Note: the PDK is modified. The flow below ran on ASAP7 with modified .lib files, in which the cells' delays, pin capacitances and power were randomly rescaled. The results are therefore not those of the original ASAP7. The other PDK files (.lef, .gds, wire RC) are unchanged.

--- config.mk ---
export PLATFORM = asap7
export DESIGN_NAME = mod_n_counter
export DESIGN_NICKNAME = d
export VERILOG_FILES = /design/src/rtl/mod_n_counter.sv
export SDC_FILE = /design/constraint.sdc
export NUM_CORES = 1
export LEC_CHECK = 0
export ABC_AREA = 1
export BUFFER_PORTS_ARGS = -buffer_cell BUFx2_ASAP7_75t_R
export CAP_MARGIN = 0
export CORE_AREA = 1 1 5.1 5.3
export CORNER = WC
export DETAILED_ROUTE_END_ITERATION = 6
export DIE_AREA = 0 0 6.1 6.3
export MAX_ROUTING_LAYER = M5
export PLACE_DENSITY_LB_ADDON = 0.2
export SLEW_MARGIN = 20
export SYNTH_ARGS = -nofsm -noshare
export SYNTH_HDL_FRONTEND = slang
export SYNTH_SLANG_ARGS = --single-unit
export WC_NLDM_LIB_FILES = /design/modified/asap7sc7p5t_AO_RVT_SS_nldm_211120.lib /design/modified/asap7sc7p5t_INVBUF_RVT_SS_nldm_220122.lib /design/modified/asap7sc7p5t_OA_RVT_SS_nldm_211120.lib /design/modified/asap7sc7p5t_SIMPLE_RVT_SS_nldm_211120.lib /design/modified/asap7sc7p5t_SEQ_RVT_SS_nldm_220123.lib
--- constraint.sdc ---
# times in ps, capacitances in fF
create_clock -name clk -period 604 [get_ports clk]
set_input_delay 120.8 -clock clk [delete_from_list [all_inputs] [get_ports clk]]
set_output_delay 120.8 -clock clk [all_outputs]
set_load 0.5 [all_outputs]
--- src/rtl/mod_n_counter.sv ---
`default_nettype none
// ============================================================================
//  Module   : mod_n_counter
//  Purpose  : Synchronous modulo-N up/down counter with parallel load,
//             saturate mode and a combinational terminal count for cascading.
//  Revision : 1.0  initial release
// ============================================================================
module mod_n_counter #(
   parameter int unsigned WIDTH       = 4,
   parameter int unsigned MODULUS     = 10,
   parameter int unsigned RESET_VALUE = 0
) (
   input  logic             clk,
   input  logic             clear,
   input  logic             en,
   input  logic             up,
   input  logic             load,
   input  logic [WIDTH-1:0] load_val,
   input  logic             sat,
   output logic [WIDTH-1:0] q,
   output logic             tc,
   output logic             wrap,
   output logic             load_err
);

   localparam logic [WIDTH-1:0] MAX_VAL   = WIDTH'(MODULUS - 1);
   localparam logic [WIDTH-1:0] RST_VAL   = WIDTH'(RESET_VALUE);
   localparam logic [WIDTH:0]   MOD_EXT   = (WIDTH+1)'(MODULUS);

   generate
      if ((MODULUS < 2) || (64'(MODULUS) > (64'd1 << WIDTH)) ||
          (RESET_VALUE >= MODULUS)) begin : g_bad_params
         $error("mod_n_counter: illegal WIDTH/MODULUS/RESET_VALUE combination");
      end
   endgenerate

   logic [WIDTH-1:0] count_q, count_d;
   logic             wrap_q, wrap_d;
   logic             load_err_q, load_err_d;
   logic             load_ok;
   logic             at_max, at_zero;

   // Zero-extend by one bit so MODULUS = 2^WIDTH still compares correctly.
   assign load_ok = ({1'b0, load_val} < MOD_EXT);
   assign at_max  = (count_q == MAX_VAL);
   assign at_zero = (count_q == '0);

   always_comb begin
      count_d    = count_q;
      wrap_d     = 1'b0;
      load_err_d = 1'b0;
      if (load) begin
         if (load_ok) begin
            count_d = load_val;
         end else begin
            load_err_d = 1'b1;
         end
      end else if (en) begin
         if (up) begin
            if (at_max) begin
               if (!sat) begin
                  count_d = '0;
                  wrap_d  = 1'b1;
               end
            end else begin
               count_d = count_q + 1'b1;
            end
         end else begin
            if (at_zero) begin
               if (!sat) begin
                  count_d = MAX_VAL;
                  wrap_d  = 1'b1;
               end
            end else begin
               count_d = count_q - 1'b1;
            end
         end
      end
   end

   always_ff @(posedge clk or posedge clear) begin
      if (clear) begin
         count_q    <= RST_VAL;
         wrap_q     <= 1'b0;
         load_err_q <= 1'b0;
      end else begin
         count_q    <= count_d;
         wrap_q     <= wrap_d;
         load_err_q <= load_err_d;
      end
   end

   // Terminal count stays combinational so a cascaded stage advances on the same edge.
   assign tc       = en & (up ? at_max : at_zero);
   assign q        = count_q;
   assign wrap     = wrap_q;
   assign load_err = load_err_q;

endmodule
`default_nettype wire

--- asap7_excerpts/config.mk ---
# From asap7/config.mk (excerpt)
# A value set with ?= is a default, which the design's own settings replace.
export DONT_USE_CELLS          = *x1p*_ASAP7* *xp*_ASAP7*
export DONT_USE_CELLS          += SDF* ICG*
export IO_PLACER_H             ?= M4
export IO_PLACER_V             ?= M5
export MIN_ROUTING_LAYER       ?= M2
export MIN_CLK_ROUTING_LAYER   ?= M4
export MAX_ROUTING_LAYER       ?= M7
--- asap7_excerpts/tech.lef ---
# From asap7/lef/asap7_tech_1x_201209.lef (excerpt)
LAYER M2
  TYPE ROUTING ;
  DIRECTION HORIZONTAL ;
  WIDTH 0.018 ;
  PITCH 0.045 0.036 ;
END M2
LAYER M3
  TYPE ROUTING ;
  DIRECTION VERTICAL ;
  PITCH 0.036 ;
  WIDTH 0.018 ;
END M3
LAYER M4
  TYPE ROUTING ;
  DIRECTION HORIZONTAL ;
  PITCH 0.048 ;
  WIDTH 0.024 ;
END M4
LAYER M5
  TYPE ROUTING ;
  DIRECTION VERTICAL ;
  PITCH 0.048 ;
  WIDTH 0.024 ;
END M5
LAYER M6
  TYPE ROUTING ;
  DIRECTION HORIZONTAL ;
  PITCH 0.064 ;
  WIDTH 0.032 ;
END M6
LAYER M7
  TYPE ROUTING ;
  DIRECTION VERTICAL ;
  PITCH 0.064 ;
  WIDTH 0.032 ;
  TYPE ROUTING ;
  DIRECTION VERTICAL ;
END M7
# From asap7/lef/asap7sc7p5t_28_R_1x_220121a.lef (excerpt)
SITE asap7sc7p5t
  CLASS CORE ;
  SIZE 0.054 BY 0.270 ;
END asap7sc7p5t
--- asap7_excerpts/setRC.tcl ---
# From asap7/setRC.tcl (excerpt)
# Resistance in kohm and capacitance in fF, per um of wire. Final timing uses extracted values instead.
set_layer_rc -layer M2 -resistance 4.62311E-02 -capacitance 1.84542E-01
set_layer_rc -layer M3 -resistance 3.63251E-02 -capacitance 1.53955E-01
set_layer_rc -layer M4 -resistance 2.03083E-02 -capacitance 1.89434E-01
set_layer_rc -layer M5 -resistance 1.93005E-02 -capacitance 1.71593E-01
set_layer_rc -layer M6 -resistance 1.18619E-02 -capacitance 1.76146E-01
set_layer_rc -layer M7 -resistance 1.25311E-02 -capacitance 1.47030E-01
set_wire_rc -signal -resistance 3.23151E-02 -capacitance 1.73323E-01
set_wire_rc -clock -resistance 5.13971E-02 -capacitance 1.44549E-01
--- asap7_excerpts/modified/cells.lib ---
/* modified .lib (not the original values) */
/* An excerpt, not the whole library; the values are the modified ones that the flow read. It holds,
   for a selection of cell families, the type with the most instances after synthesis (run 1). Some
   cells of the worst setup path after layout (run 1) are included. Delay tables are given for some
   arcs of that path, cut to the rows and columns near its slews and loads. Further tables are
   examples, with their first few index points only. All files have the units and conditions of the
   first. Other cells, attributes and tables are omitted. */
/* /design/modified/asap7sc7p5t_AO_RVT_SS_nldm_211120.lib (modified) */
library (asap7sc7p5t_AO_RVT_SS_nldm_211120) {
  delay_model : table_lookup;
  capacitive_load_unit (1,ff);
  leakage_power_unit : "1pW";
  time_unit : "1ps";
  voltage_unit : "1V";
  nom_voltage : 0.63;
  lu_table_template (delay_template_7x7_x1) {
    variable_1 : input_net_transition;
    variable_2 : total_output_net_capacitance;
  }
  power_lut_template (power_template_7x7_x1) {
    variable_1 : input_transition_time;
    variable_2 : total_output_net_capacitance;
  }
  cell (AOI21x1_ASAP7_75t_R) {
    area : 0.11664;
    leakage_power () {
      value : 2369.49;
    }
    pin (Y) {
      direction : output;
      function : "(!A1 * !B) + (!A2 * !B)";
      timing () {
        related_pin : "A1";
        timing_sense : negative_unate;
        timing_type : combinational;
        cell_rise (delay_template_7x7_x1) {
          index_1 ("5, 10, 20");
          index_2 ("0.36, 0.72, 1.44");
          values ( \
            "12.2854, 14.7928, 19.6205", \
            "13.4981, 16.0237, 20.9213", \
            "15.7931, 18.442, 23.3654" \
          );
        }
      }
      internal_power () {
        related_pin : "B";
        when : "(!A1 * !A2)";
        rise_power (power_template_7x7_x1) {
          index_1 ("5, 10");
          index_2 ("0.36, 0.72");
          values ( \
            "0.182593, 0.184829", \
            "0.179447, 0.180632" \
          );
        }
      }
    }
    pin (A1) {
      direction : input;
      capacitance : 1.10151;
      rise_capacitance : 1.09227;
      fall_capacitance : 1.10151;
    }
    pin (A2) {
      direction : input;
      capacitance : 0.947327;
      rise_capacitance : 0.947327;
      fall_capacitance : 0.94492;
    }
    pin (B) {
      direction : input;
      capacitance : 1.14099;
      rise_capacitance : 1.14099;
      fall_capacitance : 1.13874;
    }
  }
}
/* /design/modified/asap7sc7p5t_INVBUF_RVT_SS_nldm_220122.lib (modified) */
library (asap7sc7p5t_INVBUF_RVT_SS_nldm_211120) {
  lu_table_template (delay_template_7x7_x1) {
    variable_1 : input_net_transition;
    variable_2 : total_output_net_capacitance;
  }
  cell (BUFx2_ASAP7_75t_R) {
    area : 0.0729;
    pin (Y) {
      direction : output;
      function : "A";
      timing () {
        related_pin : "A";
        timing_sense : positive_unate;
        timing_type : combinational;
        cell_fall (delay_template_7x7_x1) {
          index_1 ("10, 20, 40, 80");
          index_2 ("1.44, 2.88, 5.76");
          values ( \
            "36.9712, 42.8077, 52.7754", \
            "41.5276, 47.3848, 57.3391", \
            "50.3864, 56.2533, 66.168", \
            "64.3685, 70.6243, 80.9205" \
          );
        }
      }
    }
    pin (A) {
      direction : input;
      capacitance : 0.683775;
      rise_capacitance : 0.683775;
      fall_capacitance : 0.683606;
    }
  }
  cell (INVx1_ASAP7_75t_R) {
    area : 0.04374;
    leakage_power () {
      value : 714.23;
    }
    pin (Y) {
      direction : output;
      function : "!A";
      timing () {
        related_pin : "A";
        timing_sense : negative_unate;
        timing_type : combinational;
        cell_rise (delay_template_7x7_x1) {
          index_1 ("5, 10, 20");
          index_2 ("0.72, 1.44");
          values ( \
            "8.34627, 12.2836", \
            "9.83262, 13.7971", \
            "12.7764, 16.8242" \
          );
        }
      }
    }
    pin (A) {
      direction : input;
      capacitance : 0.509314;
      rise_capacitance : 0.509314;
      fall_capacitance : 0.508739;
    }
  }
}
/* /design/modified/asap7sc7p5t_OA_RVT_SS_nldm_211120.lib (modified) */
library (asap7sc7p5t_OA_RVT_SS_nldm_211120) {
  lu_table_template (delay_template_7x7_x1) {
    variable_1 : input_net_transition;
    variable_2 : total_output_net_capacitance;
  }
  power_lut_template (power_template_7x7_x1) {
    variable_1 : input_transition_time;
    variable_2 : total_output_net_capacitance;
  }
  cell (OAI21x1_ASAP7_75t_R) {
    area : 0.11664;
    leakage_power () {
      value : 2004.67;
    }
    pin (Y) {
      direction : output;
      function : "(!A1 * !A2) + (!B)";
      timing () {
        related_pin : "A1";
        timing_sense : negative_unate;
        timing_type : combinational;
        cell_fall (delay_template_7x7_x1) {
          index_1 ("40, 80, 160");
          index_2 ("1.44, 2.88, 5.76");
          values ( \
            "25.4028, 33.8241, 48.7103", \
            "32.6713, 42.9818, 60.0329", \
            "42.5946, 56.3017, 77.9485" \
          );
        }
      }
      internal_power () {
        related_pin : "B";
        when : "(!A1 * A2)";
        rise_power (power_template_7x7_x1) {
          index_1 ("5, 10");
          index_2 ("0.72, 1.44");
          values ( \
            "0.268122, 0.271477", \
            "0.263357, 0.266704" \
          );
        }
      }
    }
    pin (A1) {
      direction : input;
      capacitance : 0.966546;
      rise_capacitance : 0.966546;
      fall_capacitance : 0.957371;
    }
    pin (A2) {
      direction : input;
      capacitance : 0.821905;
      rise_capacitance : 0.821905;
      fall_capacitance : 0.820149;
    }
    pin (B) {
      direction : input;
      capacitance : 1.09751;
      rise_capacitance : 1.09664;
      fall_capacitance : 1.09751;
    }
  }
}
/* /design/modified/asap7sc7p5t_SIMPLE_RVT_SS_nldm_211120.lib (modified) */
library (asap7sc7p5t_SIMPLE_RVT_SS_nldm_211120) {
  lu_table_template (delay_template_7x7_x1) {
    variable_1 : input_net_transition;
    variable_2 : total_output_net_capacitance;
  }
  cell (AND2x2_ASAP7_75t_R) {
    area : 0.08748;
    leakage_power () {
      value : 1648.68;
    }
    pin (Y) {
      direction : output;
      function : "(A * B)";
    }
    pin (A) {
      direction : input;
      capacitance : 0.57727;
      rise_capacitance : 0.57727;
      fall_capacitance : 0.563929;
    }
    pin (B) {
      direction : input;
      capacitance : 0.632601;
      rise_capacitance : 0.631956;
      fall_capacitance : 0.632601;
    }
  }
  cell (AND3x1_ASAP7_75t_R) {
    area : 0.08748;
    pin (Y) {
      direction : output;
      function : "(A * B * C)";
      timing () {
        related_pin : "C";
        timing_sense : positive_unate;
        timing_type : combinational;
        cell_fall (delay_template_7x7_x1) {
          index_1 ("40, 80");
          index_2 ("1.44, 2.88");
          values ( \
            "40.4716, 48.3184", \
            "50.2334, 58.3024" \
          );
        }
      }
    }
    pin (A) {
      direction : input;
      capacitance : 0.707782;
      rise_capacitance : 0.705689;
      fall_capacitance : 0.707782;
    }
    pin (B) {
      direction : input;
      capacitance : 0.659362;
      rise_capacitance : 0.659362;
      fall_capacitance : 0.647559;
    }
    pin (C) {
      direction : input;
      capacitance : 0.658342;
      rise_capacitance : 0.658342;
      fall_capacitance : 0.64426;
    }
  }
  cell (NAND2x1_ASAP7_75t_R) {
    area : 0.08748;
    leakage_power () {
      value : 652.736;
    }
    pin (Y) {
      direction : output;
      function : "(!A) + (!B)";
      timing () {
        related_pin : "A";
        timing_sense : negative_unate;
        timing_type : combinational;
        cell_rise (delay_template_7x7_x1) {
          index_1 ("80, 160, 320");
          index_2 ("2.88, 5.76, 11.52");
          values ( \
            "63.6453, 85.527, 127.445", \
            "86.5933, 116.285, 161.698", \
            "118.522, 158.862, 220.958" \
          );
        }
      }
    }
    pin (A) {
      direction : input;
      capacitance : 1.05438;
      rise_capacitance : 1.05438;
      fall_capacitance : 1.01736;
    }
    pin (B) {
      direction : input;
      capacitance : 1.05387;
      rise_capacitance : 1.05376;
      fall_capacitance : 1.05387;
    }
  }
  cell (NOR2x1_ASAP7_75t_R) {
    area : 0.08748;
    leakage_power () {
      value : 1609.51;
    }
    pin (Y) {
      direction : output;
      function : "(!A * !B)";
      timing () {
        related_pin : "A";
        timing_sense : negative_unate;
        timing_type : combinational;
        cell_rise (delay_template_7x7_x1) {
          index_1 ("5, 10, 20");
          index_2 ("0.72, 1.44, 2.88");
          values ( \
            "16.8731, 22.4997, 33.6301", \
            "18.8479, 24.5163, 35.6925", \
            "22.2667, 27.9774, 39.2215" \
          );
        }
      }
    }
    pin (A) {
      direction : input;
      capacitance : 0.855587;
      rise_capacitance : 0.830914;
      fall_capacitance : 0.855587;
    }
    pin (B) {
      direction : input;
      capacitance : 0.869645;
      rise_capacitance : 0.869645;
      fall_capacitance : 0.868077;
    }
  }
  cell (OR3x1_ASAP7_75t_R) {
    area : 0.08748;
    leakage_power () {
      value : 793.148;
    }
    pin (Y) {
      direction : output;
      function : "(A) + (B) + (C)";
      timing () {
        related_pin : "A";
        timing_sense : positive_unate;
        timing_type : combinational;
        cell_rise (delay_template_7x7_x1) {
          index_1 ("5, 10");
          index_2 ("0.72, 1.44");
          values ( \
            "25.026, 31.366", \
            "27.2948, 33.666" \
          );
        }
      }
    }
    pin (A) {
      direction : input;
      capacitance : 0.609589;
      rise_capacitance : 0.609589;
      fall_capacitance : 0.608767;
    }
    pin (B) {
      direction : input;
      capacitance : 0.567102;
      rise_capacitance : 0.559783;
      fall_capacitance : 0.567102;
    }
    pin (C) {
      direction : input;
      capacitance : 0.567681;
      rise_capacitance : 0.557764;
      fall_capacitance : 0.567681;
    }
  }
  cell (TIEHIx1_ASAP7_75t_R) {
    area : 0.04374;
    leakage_power () {
      value : 0.82382;
    }
    pin (H) {
      direction : output;
      function : "1";
    }
  }
  cell (XOR2x2_ASAP7_75t_R) {
    area : 0.16038;
    leakage_power () {
      value : 2139.49;
    }
    pin (Y) {
      direction : output;
      function : "(A * !B) + (!A * B)";
      timing () {
        related_pin : "A";
        timing_sense : positive_unate;
        timing_type : combinational;
        when : "!B";
        cell_rise (delay_template_7x7_x1) {
          index_1 ("5, 10");
          index_2 ("1.44, 2.88");
          values ( \
            "28.185, 33.3946", \
            "29.4278, 34.6263" \
          );
        }
      }
    }
    pin (A) {
      direction : input;
      capacitance : 0.965871;
      rise_capacitance : 0.893198;
      fall_capacitance : 0.965871;
    }
    pin (B) {
      direction : input;
      capacitance : 1.02732;
      rise_capacitance : 1.02732;
      fall_capacitance : 1.01819;
    }
  }
}
/* /design/modified/asap7sc7p5t_SEQ_RVT_SS_nldm_220123.lib (modified) */
library (asap7sc7p5t_SEQ_RVT_SS_nldm_220123) {
  lu_table_template (delay_template_7x7) {
    variable_1 : input_net_transition;
    variable_2 : total_output_net_capacitance;
  }
  power_lut_template (passive_power_template_7x1) {
    variable_1 : input_transition_time;
  }
  cell (DFFASRHQNx1_ASAP7_75t_R) {
    area : 0.37908;
    leakage_power () {
      value : 3043.34;
    }
    pin (QN) {
      direction : output;
      function : "IQN";
      timing () {
        related_pin : "CLK";
        timing_sense : non_unate;
        timing_type : rising_edge;
        cell_fall (delay_template_7x7) {
          index_1 ("20, 40, 80");
          index_2 ("5.76, 11.52, 23.04");
          values ( \
            "118.28, 148.021, 200.943", \
            "124.559, 154.331, 207.237", \
            "134.636, 164.413, 217.272" \
          );
        }
      }
    }
    pin (CLK) {
      direction : input;
      capacitance : 0.386244;
      rise_capacitance : 0.386244;
      fall_capacitance : 0.385722;
      internal_power () {
        when : "(!D * !RESETN * !SETN * !QN)";
        rise_power (passive_power_template_7x1) {
          index_1 ("5, 10, 20");
          values ( \
            "0.280194, 0.278119, 0.274832" \
          );
        }
      }
    }
    pin (D) {
      direction : input;
      capacitance : 0.469752;
      rise_capacitance : 0.469752;
      fall_capacitance : 0.464307;
    }
    pin (RESETN) {
      direction : input;
      capacitance : 0.626582;
      rise_capacitance : 0.626582;
      fall_capacitance : 0.623949;
    }
    pin (SETN) {
      direction : input;
      capacitance : 0.913505;
      rise_capacitance : 0.913505;
      fall_capacitance : 0.913051;
    }
    ff (IQN,IQNN) {
      clear : "!SETN";
      clocked_on : "CLK";
      next_state : "!D";
      preset : "!RESETN";
    }
  }
}
(results with the modified .lib)
---- Use of the excerpt's cells after synthesis (run 1) ----
instances and area
  cell             count  area of all instances (µm²)
  NOR2x1           9      0.787
  INVx1            9      0.394
  AOI21x1          8      0.933
  NAND2x1          8      0.700
  OAI21x1          7      0.816
  AND2x2           7      0.612
  DFFASRHQNx1      6      2.274
  AND3x1           2      0.175
  XOR2x2           1      0.160
  OR3x1            1      0.087
  TIEHIx1          1      0.044
  other types (8)  13     1.385
  all cells        72     8.369

---- Worst setup path after layout (run 1), arc by arc ----
Loads are pin plus wire capacitance. Wire resistance can move a delay away from a plain table lookup.
start of the path
  path kind ............................... reg2out
  launch clock arrival .................... 69.3 ps
arcs
  cell         timing arc  transitions  input wire delay (ps)  input transition (ps)  load capacitance (fF)  arc delay (ps)  output arrival (ps)
  DFFASRHQNx1  CLK->QN     rise->fall   0.0                    21.1                   6.41                   121.7           191.0
  NAND2x1      A->Y        fall->rise   0.7                    86.9                   4.86                   81.0            272.7
  OAI21x1      A1->Y       rise->fall   0.3                    104.7                  2.02                   40.3            313.2
  AND3x1       C->Y        fall->fall   0.1                    45.6                   1.66                   42.9            356.3
  BUFx2        A->Y        fall->fall   0.2                    24.0                   0.64                   40.1            396.6
at the end point
  arrival time ............................ 396.6 ps
  required time ........................... 483.2 ps
  setup slack ............................. 86.6 ps

(results with the modified .lib)
==> results of run 1 <==
==> power by group through the flow <==
stage / Combinational, W / Sequential, W / Clock, W
6_report: 0.0000229 / 0.0000157 / 0.00000789
4_1_cts: 0.0000230 / 0.0000157 / 0.00000796
3_5_place_dp: 0.0000229 / 0.0000159 / 0
3_3_place_gp: 0.0000227 / 0.0000159 / 0
5_1_grt: 0.0000240 / 0.0000159 / 0.00000842
2_1_floorplan: 0.0000176 / 0.0000156 / 0
==> registers in the layout (all words and copies together), names as in the netlist <==
register / cells
q: 4
wrap: 1
load_err: 1
==> path summary, 6_finish.rpt <==
check | startpoint | to | slack (ps) | cells after the start
worst min-delay path | clear | q[3] | 69 | 2
min in group clk | sat | wrap | 101 | 3
worst max register to register | q[0] | q[3] | 196 | 6
max in group asynchronous | clear | q[1] | 514 | 2
worst max-delay path | q[0] | tc | 87 | 4
worst min register to register | q[0] | q[0] | 115 | 1
==> metrics by stage <==
stage | utilization, % | total power (W) | worst slack [ps] | instances
finish | 66.13 | 0.00004646 | 86.57 | 126
global route | 66.13 | 0.00004834 | 73.35 | 126
CTS | 66.13 | 0.00004662 | 88.12 | 126
detailed placement | 64.80 | 0.00003879 | 166.8 | 123
global placement | 64.80 | 0.00003852 | 172.2 | 123
floorplan | - | 0.00003322 | 222.6 | 77
==> metal layers <==
layer	vias up	GRT usage, %	routed length [um]
M7	-	-	0
M6	0	-	0
M5	0	2.285	9
M4	10	2.064	12
M3	31	11.80	82
M2	354	12.32	56
M1	273	-	-
==> layout make-up <==
| cell class | instances | area share, % |
|---|---|---|
| inverter | 14 | 6.720 |
| tap | 30 | 8.065 |
| timing repair buffer | 16 | 10.75 |
| clock buffer | 3 | 2.016 |
| sequential | 6 | 20.97 |
| tie | 6 | 2.419 |
| multi-input combinational | 51 | 49.06 |
==> logic make-up after synthesis <==
family,after synthesis
and+or+nand+nor,27
xor gates and xnor gates,1
other,1
buffers and inverters,14
DFF,6
AOI/OAI and AO/OA,23
==> layout by cell type (no fill, tap or decap), drive strengths merged <==
| cell type | Yosys | final |
|---|---|---|
| AND2 | 7 | 7 |
| INV | 14 | 14 |
| BUF | 0 | 19 |
| OAI21 | 7 | 7 |
| NOR2 | 9 | 9 |
| AO31 | 1 | 1 |
| AO21 | 3 | 3 |
| NAND2 | 8 | 8 |
| XOR2 | 1 | 1 |
| TIEHI | 1 | 6 |
| OR3 | 1 | 1 |
| OA21 | 2 | 2 |
| AND3 | 2 | 2 |
| AOI21 | 8 | 8 |
| DFFASRHQN | 6 | 6 |
| AOI221 | 1 | 1 |
| AOI22 | 1 | 1 |
==> out/results.ini, run 1 <==
[setup_path]
cp.required_ps = 483
arrival_ps = 397
critPathKind = flip-flop to output pin
cp_slowest_cell = DFFASRHQNx1
path_buf_inv = 1
cp_cell_sequence = NAND2x1 -> OAI21x1 -> AND3x1 -> BUFx2
start_kind = flip-flop
crit_family = simple AND/OR/NAND/NOR gates
cpPeakStageDelay_ps = 122
crit_fanout = 7
endpoint_kind = output pin

[timing]
final-setup-viol-count = 0
timing.fmax_mhz = 1933
slew_headroom_pct = 67.29
hold_viol_final = 0
fin_skew_ps = 3.883
timing.final.crit_share_pct = 85.67
rsz0062_at_grt = no
tns_ps = 0
drv_slew = 0
whs_ps = 69.41
worst_pin_slew_ps = 104.7
min_period_ps = 517.4

[route]
viasPerCell = 5.302
routed_wirelength_um = 160
drt_iter0_drc = 6
vias = 668
drc_errors = 0
wire_per_inst_um = 1.270
drt-pass1-iter-count = 2
ant_nets = 0

[power_and_ir_drop]
internal_power_w = 0.00002783
comb_power_share_pct = 49.2
power_frac_seq_pct = 33.8
switching_share_pct = 39.89
p_sw_w = 0.00001853
ir_drop_mv = 1.101
cellPowerDensity_nw_per_um2 = 4283
p_leak_nw = 94.40
clockPowerShare_pct = 17.0

[placed_design]
dpl.hpwl_um = 142.7
port_buffers = 16
gp_routability_congestion = 0.5466
dpl_cell_area_um2 = 10.63

[synthesis]
ys_async_sr_fraction_pct = 100.0
ys_warn_count = 1
netlist_instances = 72
synthAdderAreaFrac_pct = 0
synthFlopType = DFFASRHQNx1
synth.distinct_cells = 19
synth_comb_area_leader = compound AO/OA/AOI/OAI gates
synth.ff_latch_count = 6
synth_compound_area_share_pct = 33.45
avgSynthCellArea_um2 = 0.1162
synthXorXnorAreaFrac_pct = 1.916
netlist_area_um2 = 8.369
yosysTopAreaCell = DFFASRHQNx1
synth_area_leaders = DFFASRHQNx1 27%, AOI21x1 11%, OAI21x1 9.8%
yosysTopAreaCellShare_pct = 27.18
synth_common_cells = 9 x INVx1, 9 x NOR2x1, 8 x AOI21x1, 8 x NAND2x1
synth-seq-area-share_pct = 27.18
synthSimpleGateAreaFrac_pct = 28.22

[clocking]
cts_buffers = 3
clk_latency_ps = 70
cts_root_buffer = BUFx2
cts_sinks = 6
path_clk_slew_ps = 23
cts-hold-fix-buffers = 0
ctsResizeCount = 0
cts_tree = done
clock_path_buffers = 2
cts_setup_buffers = 0
htreeDepth = 1

[layout]
final_cell_area_um2 = 10.85
seq_area_um2 = 2.274
diodes = 0
layout-drive-gt1-share_pct = 36.46
final_net_count = 108
area_delta_synth_final_pct = 29.62
multi_input_area_um2 = 5.322
n_fill_cell = 105

[hold_path]
hold_path_class = input port to asynchronous set/reset pin

[global_routing]
first_global_vias = 667
gr-usage-all-layers_pct = 7.602
grt_max_degree = 9
grt_pass1_wl_um = 281
gr-total-overflow = 0

[floorplan]
num_rows = 15
die-area_um2 = 38.43
die_h_um = 6.300
core_um2 = 16.40
die_w_um = 6.100
ioPinCount = 17
initial_utilization_pct = 51.02

[run]
maxCapViolCount = 0

[status]
outcome = finished clean

Power figures use the tool's default switching activity.
==> run 2: changes to the inputs <==
--- a/config.mk
+++ b/config.mk
@@ -9,10 +9,11 @@
 export BUFFER_PORTS_ARGS = -buffer_cell BUFx2_ASAP7_75t_R
 export CAP_MARGIN = 0
-export CORE_AREA = 1 1 5.1 5.3
+export CORE_MARGIN = 1
+export CORE_UTILIZATION = 52
 export CORNER = WC
 export DETAILED_ROUTE_END_ITERATION = 6
-export DIE_AREA = 0 0 6.1 6.3
 export MAX_ROUTING_LAYER = M5
 export PLACE_DENSITY_LB_ADDON = 0.2
+export REMOVE_ABC_BUFFERS = 1
 export SLEW_MARGIN = 20
 export SYNTH_ARGS = -nofsm -noshare
==> constraint.sdc (replaced) <==
# times in ps, capacitances in fF
create_clock -name clk -period 519 [get_ports clk]
set_input_delay 77.85 -clock clk [delete_from_list [all_inputs] [get_ports clk]]
set_output_delay 77.85 -clock clk [all_outputs]
set_load 0.5 [all_outputs]
(results with the modified .lib)
==> out/results.ini, run 2 (synthesis results as in run 1) <==
[layout]
mostFrequentLayoutCells = 19 x BUFx2, 9 x INVx1, 9 x NOR2x1
area_delta_synth_final_pct = 28.92
final_net_count = 108  ; unchanged
final_cell_area_um2 = 10.79  ; -0.54%
layout_commonest_cell = BUFx2
diodes = 0  ; unchanged
layout-drive-gt1-share_pct = 36.46  ; unchanged
largest_reg_flops = 4  ; unchanged

[timing]
slew_headroom_pct = 67.12  ; -0.17 points
min_period_ps = 478.3
drv_slew = 0  ; unchanged
rsz0062_at_grt = no
worst_pin_slew_ps = 105.2  ; +0.5502 ps
timing.fmax_mhz = 2091
tns_ps = 0  ; unchanged
fin_skew_ps = 5.950  ; +2.067 ps
final-setup-viol-count = 0  ; unchanged
timing.final.crit_share_pct = 92.15
hold_viol_final = 0  ; unchanged

[setup_path]
endpoint_kind = output pin
crit_family = simple AND/OR/NAND/NOR gates
cp_cell_sequence = NAND2x1 -> OAI21x1 -> AND3x1 -> BUFx2
cp_slowest_cell = DFFASRHQNx1
path_buf_inv = 1  ; unchanged
critPathKind = flip-flop to output pin
arrival_ps = 400  ; +4 ps
crit_fanout = 7  ; unchanged
start_kind = flip-flop
cp.required_ps = 441  ; -42 ps
cpPeakStageDelay_ps = 123  ; about the same

[floorplan]
die-area_um2 = 36.13  ; -6.0%
die_h_um = 6.011  ; -4.6%
die_w_um = 6.011  ; -1.5%
num_rows = 14  ; -1
initial_utilization_pct = 56.16  ; +5.1 points
core_um2 = 14.90  ; -9.2%
ioPinCount = 17  ; unchanged

[clocking]
cts-hold-fix-buffers = 0  ; unchanged
htreeDepth = 1  ; unchanged
clk_latency_ps = 73  ; +3 ps
cts_root_buffer = BUFx2
cts_sinks = 6  ; unchanged
ctsResizeCount = 0  ; unchanged
cts_tree = done
path_clk_slew_ps = 26  ; +4 ps
clock_path_buffers = 2  ; unchanged
cts_setup_buffers = 0  ; unchanged
cts_buffers = 3  ; unchanged

[hold_path]
hold_path_class = input port to asynchronous set/reset pin

[route]
drc_errors = 0  ; unchanged
wl_m4_um = 14  ; +17%
drt_iter0_drc = 6  ; unchanged
viasPerCell = 5.427  ; +2.4%
vias = 673  ; +0.75%
ant_nets = 0  ; unchanged
routed.top_layer = M5
drt-pass1-iter-count = 2  ; unchanged
wl_m2_um = 53  ; -5.4%
routed_wirelength_um = 157  ; -1.9%
wire_per_inst_um = 1.266  ; -0.29%
dr_wl_m3_um = 75  ; -8.5%

[global_routing]
grt_pass1_wl_um = 258  ; -8.2%
grt_max_degree = 9  ; unchanged
gr-total-overflow = 0  ; unchanged
first_global_vias = 633  ; -5.1%
gr-usage-all-layers_pct = 8.178  ; +0.58 points

[placed_design]
gp_routability_congestion = 0.5749  ; +5.2%
dpl.hpwl_um = 135.2  ; -5.3%
dpl_cell_area_um2 = 10.57  ; -0.55%
port_buffers = 16  ; unchanged

[power_and_ir_drop]
p_leak_nw = 94.40  ; unchanged
ir_drop_mv = 1.332  ; +21%
cellPowerDensity_nw_per_um2 = 5037  ; +18%

[status]
outcome = finished clean

[run]
maxCapViolCount = 0  ; unchanged

==> run 2: cell type report <==
class | count | area (um2)
Sequential cell | 6 | 2.274
Inverter | 14 | 0.7290
Tap cell | 28 | 0.8165
Multi-Input combinational cell | 51 | 5.322
Clock buffer | 3 | 0.2187
Timing Repair Buffer | 16 | 1.166
Tie cell | 6 | 0.2624
Fill cell | 89 | 4.112
==> run 2: worst paths after layout <==
check,slack [ps],depth (start not counted),to,startpoint
setup / recovery,41,4,tc,q[0]
hold / removal,22,2,q[2],clear
setup reg to reg,111,6,q[3],q[0]
hold reg to reg,114,1,q[0],q[0]
max in group asynchronous,473,2,q[0],clear
min in group clk,57,3,q[3],load_val[3]
==> run 2: report_power, final <==
group          internal, W  leakage, nW  switching (W)   total (W)
Combinational    0.0000125         81.2      0.0000139   0.0000265
Sequential       0.0000144         10.3     0.00000386   0.0000183
Clock           0.00000552         2.89     0.00000406  0.00000959
Total            0.0000324         94.4      0.0000219   0.0000543
==> run 2: metrics by stage <==
| stage | util [%] | power [W] | setup slack (ps) | std cells | hold slack, ps |
|---|---|---|---|---|---|
| 6_report | 72.41 | 0.00005435 | 40.72 | 124 | 22.04 |
| 3_5_place_dp | 70.94 | 0.00004496 | 113.9 | 121 | 104.7 |
| 2_1_floorplan | - | 0.00003865 | 140.5 | 77 | 66.11 |
| 5_1_grt | 72.41 | 0.00005672 | 23.99 | 124 | 18.94 |
| 3_3_place_gp | 70.94 | 0.00004480 | 117.0 | 121 | 102.7 |
| 4_1_cts | 72.41 | 0.00005453 | 41.51 | 124 | 22.52 |
==> run 2: layer usage <==
layer	GRT usage (%)	vias to the layer above
M1	-	273
M2	10.90	345
M3	12.34	40
M4	2.774	15
M5	4.963	0
M6	-	0
M7	-	-
==> run 3: changes to the inputs <==
==> constraint.sdc (replaced) <==
# times in ps, capacitances in fF
create_clock -name clk -period 519 [get_ports clk]
set_input_delay 103.8 -clock clk [delete_from_list [all_inputs] [get_ports clk]]
set_output_delay 103.8 -clock clk [all_outputs]
set_load 0.5 [all_outputs]
(results with the modified .lib)
==> out/results.ini, run 3 (synthesis results as in run 1) <==
[status]
outcome = finished clean

[floorplan]
initial_utilization_pct = 56.16  ; unchanged
core_um2 = 14.90  ; unchanged
ioPinCount = 17  ; unchanged
num_rows = 14  ; unchanged
die-area_um2 = 36.13  ; unchanged
die_h_um = 6.011  ; unchanged
die_w_um = 6.011  ; unchanged

[clocking]
cts_root_buffer = BUFx2
cts_buffers = 3  ; unchanged
cts_setup_buffers = 0  ; unchanged
cts_sinks = 6  ; unchanged
clock_path_buffers = 2  ; unchanged
ctsResizeCount = 0  ; unchanged
htreeDepth = 1  ; unchanged
clk_latency_ps = 70  ; -3 ps
cts-hold-fix-buffers = 0  ; unchanged
path_clk_slew_ps = 21  ; -5 ps
cts_tree = done

[placed_design]
dpl_cell_area_um2 = 10.57  ; unchanged
dpl.hpwl_um = 130.8  ; -3.3%
port_buffers = 16  ; unchanged
gp_routability_congestion = 0.5601  ; -2.6%

[timing]
final-setup-viol-count = 0  ; unchanged
slew_headroom_pct = 67.60  ; +0.48 points
worst_pin_slew_ps = 103.7  ; -1.525 ps
tns_ps = 0  ; unchanged
timing.fmax_mhz = 2016  ; -3.6%
min_period_ps = 496.0  ; +17.76 ps
hold_viol_final = 0  ; unchanged
fin_skew_ps = 3.355  ; -2.595 ps
timing.final.crit_share_pct = 95.58  ; +3.4 points
rsz0062_at_grt = no
drv_slew = 0  ; unchanged

[route]
routed_wirelength_um = 147  ; -6.4%
wl_m2_um = 58  ; +9.4%
drt-pass1-iter-count = 2  ; unchanged
wire_per_inst_um = 1.185  ; -6.4%
drc_errors = 0  ; unchanged
wl_m4_um = 11  ; -21%
vias = 666  ; -1.0%
dr_wl_m3_um = 70  ; -6.7%
ant_nets = 0  ; unchanged
viasPerCell = 5.371  ; -1.0%
drt_iter0_drc = 6  ; unchanged

[layout]
layout-drive-gt1-share_pct = 36.46  ; unchanged
final_cell_area_um2 = 10.79  ; unchanged
area_delta_synth_final_pct = 28.92  ; unchanged
final_net_count = 108  ; unchanged
mostFrequentLayoutCells = 19 x BUFx2, 9 x INVx1, 9 x NOR2x1
n_fill_cell = 102  ; +15%
diodes = 0  ; unchanged
layout_commonest_cell = BUFx2
largest_reg_flops = 4  ; unchanged

[setup_path]
cp.required_ps = 415  ; -26 ps
crit_fanout = 7  ; unchanged
critPathKind = flip-flop to output pin
arrival_ps = 392  ; -8 ps
endpoint_kind = output pin
start_kind = flip-flop

[run]
maxCapViolCount = 0  ; unchanged

[global_routing]
grt_max_degree = 9  ; unchanged
gr-total-overflow = 0  ; unchanged
first_global_vias = 637  ; +0.63%
gr-usage-all-layers_pct = 7.334  ; -0.84 points
grt_pass1_wl_um = 247  ; -4.3%

[power_and_ir_drop]
cellPowerDensity_nw_per_um2 = 4972  ; -1.3%
ir_drop_mv = 1.360  ; +2.1%
p_leak_nw = 94.40  ; unchanged

[hold_path]
hold_path_class = input port to asynchronous set/reset pin

-- run 3: cell counts in the layout (fill, tap and decap cells not counted) --
No cell type changed its count.
-- run 3: through the flow --
stage | total power [W] | util [%] | setup slack (ps) | std cells | hold slack (ps)
6_report | 0.00005364 | 72.41 | 22.96 | 124 | 52.75
5_1_grt | 0.00005589 | 72.41 | 9.148 | 124 | 50.25
4_1_cts | 0.00005392 | 72.41 | 22.39 | 124 | 52.92
3_5_place_dp | 0.00004498 | 70.94 | 99.60 | 121 | 113.7
3_3_place_gp | 0.00004479 | 70.94 | 105.5 | 121 | 111.3
2_1_floorplan | 0.00003865 | - | 140.5 | 77 | 92.06
-- run 3: critical path, cell delays in order, from the launching register on --
cell         delay [ps]
DFFASRHQNx1         122
NAND2x1              80
OAI21x1              38
AND3x1               42
BUFx2                39
-- run 3: where the power goes --
group            total, W  internal [W]  switching [W]
clock          0.00000904    0.00000550     0.00000354
combinational   0.0000263     0.0000125      0.0000138
sequential      0.0000183     0.0000144     0.00000384
-- run 3: metal layers --
| metal | track usage [%] | up-vias | share of wire [%] |
|---|---|---|---|
| M7 | - | - | 0 |
| M6 | - | 0 | 0 |
| M5 | 2.357 | 0 | 5.4 |
| M4 | 2.895 | 14 | 7.5 |
| M3 | 10.60 | 34 | 48 |
| M2 | 11.78 | 345 | 39 |
| M1 | - | 273 | - |
-- run 3: worst paths after layout --
| check | depth (start not counted) | slack (ps) | start | endpoint |
|---|---|---|---|---|
| setup / recovery | 4 | 23 | q[0] | tc |
| hold / removal | 2 | 53 | clear | q[3] |
| setup reg to reg | 8 | 117 | q[2] | q[0] |
| hold reg to reg | 1 | 114 | q[0] | q[0] |
| max in group asynchronous | 2 | 447 | clear | q[1] |
| min in group clk | 3 | 83 | sat | wrap |
-- run 3: final cells by class --
class                           instances  area (um2)  area share (%)
Multi-Input combinational cell         51       5.322           49.32
Sequential cell                         6       2.274           21.08
Timing Repair Buffer                   16       1.166           10.81
Tap cell                               28      0.8165           7.568
Inverter                               14      0.7290           6.757
Tie cell                                6      0.2624           2.432
Clock buffer                            3      0.2187           2.027
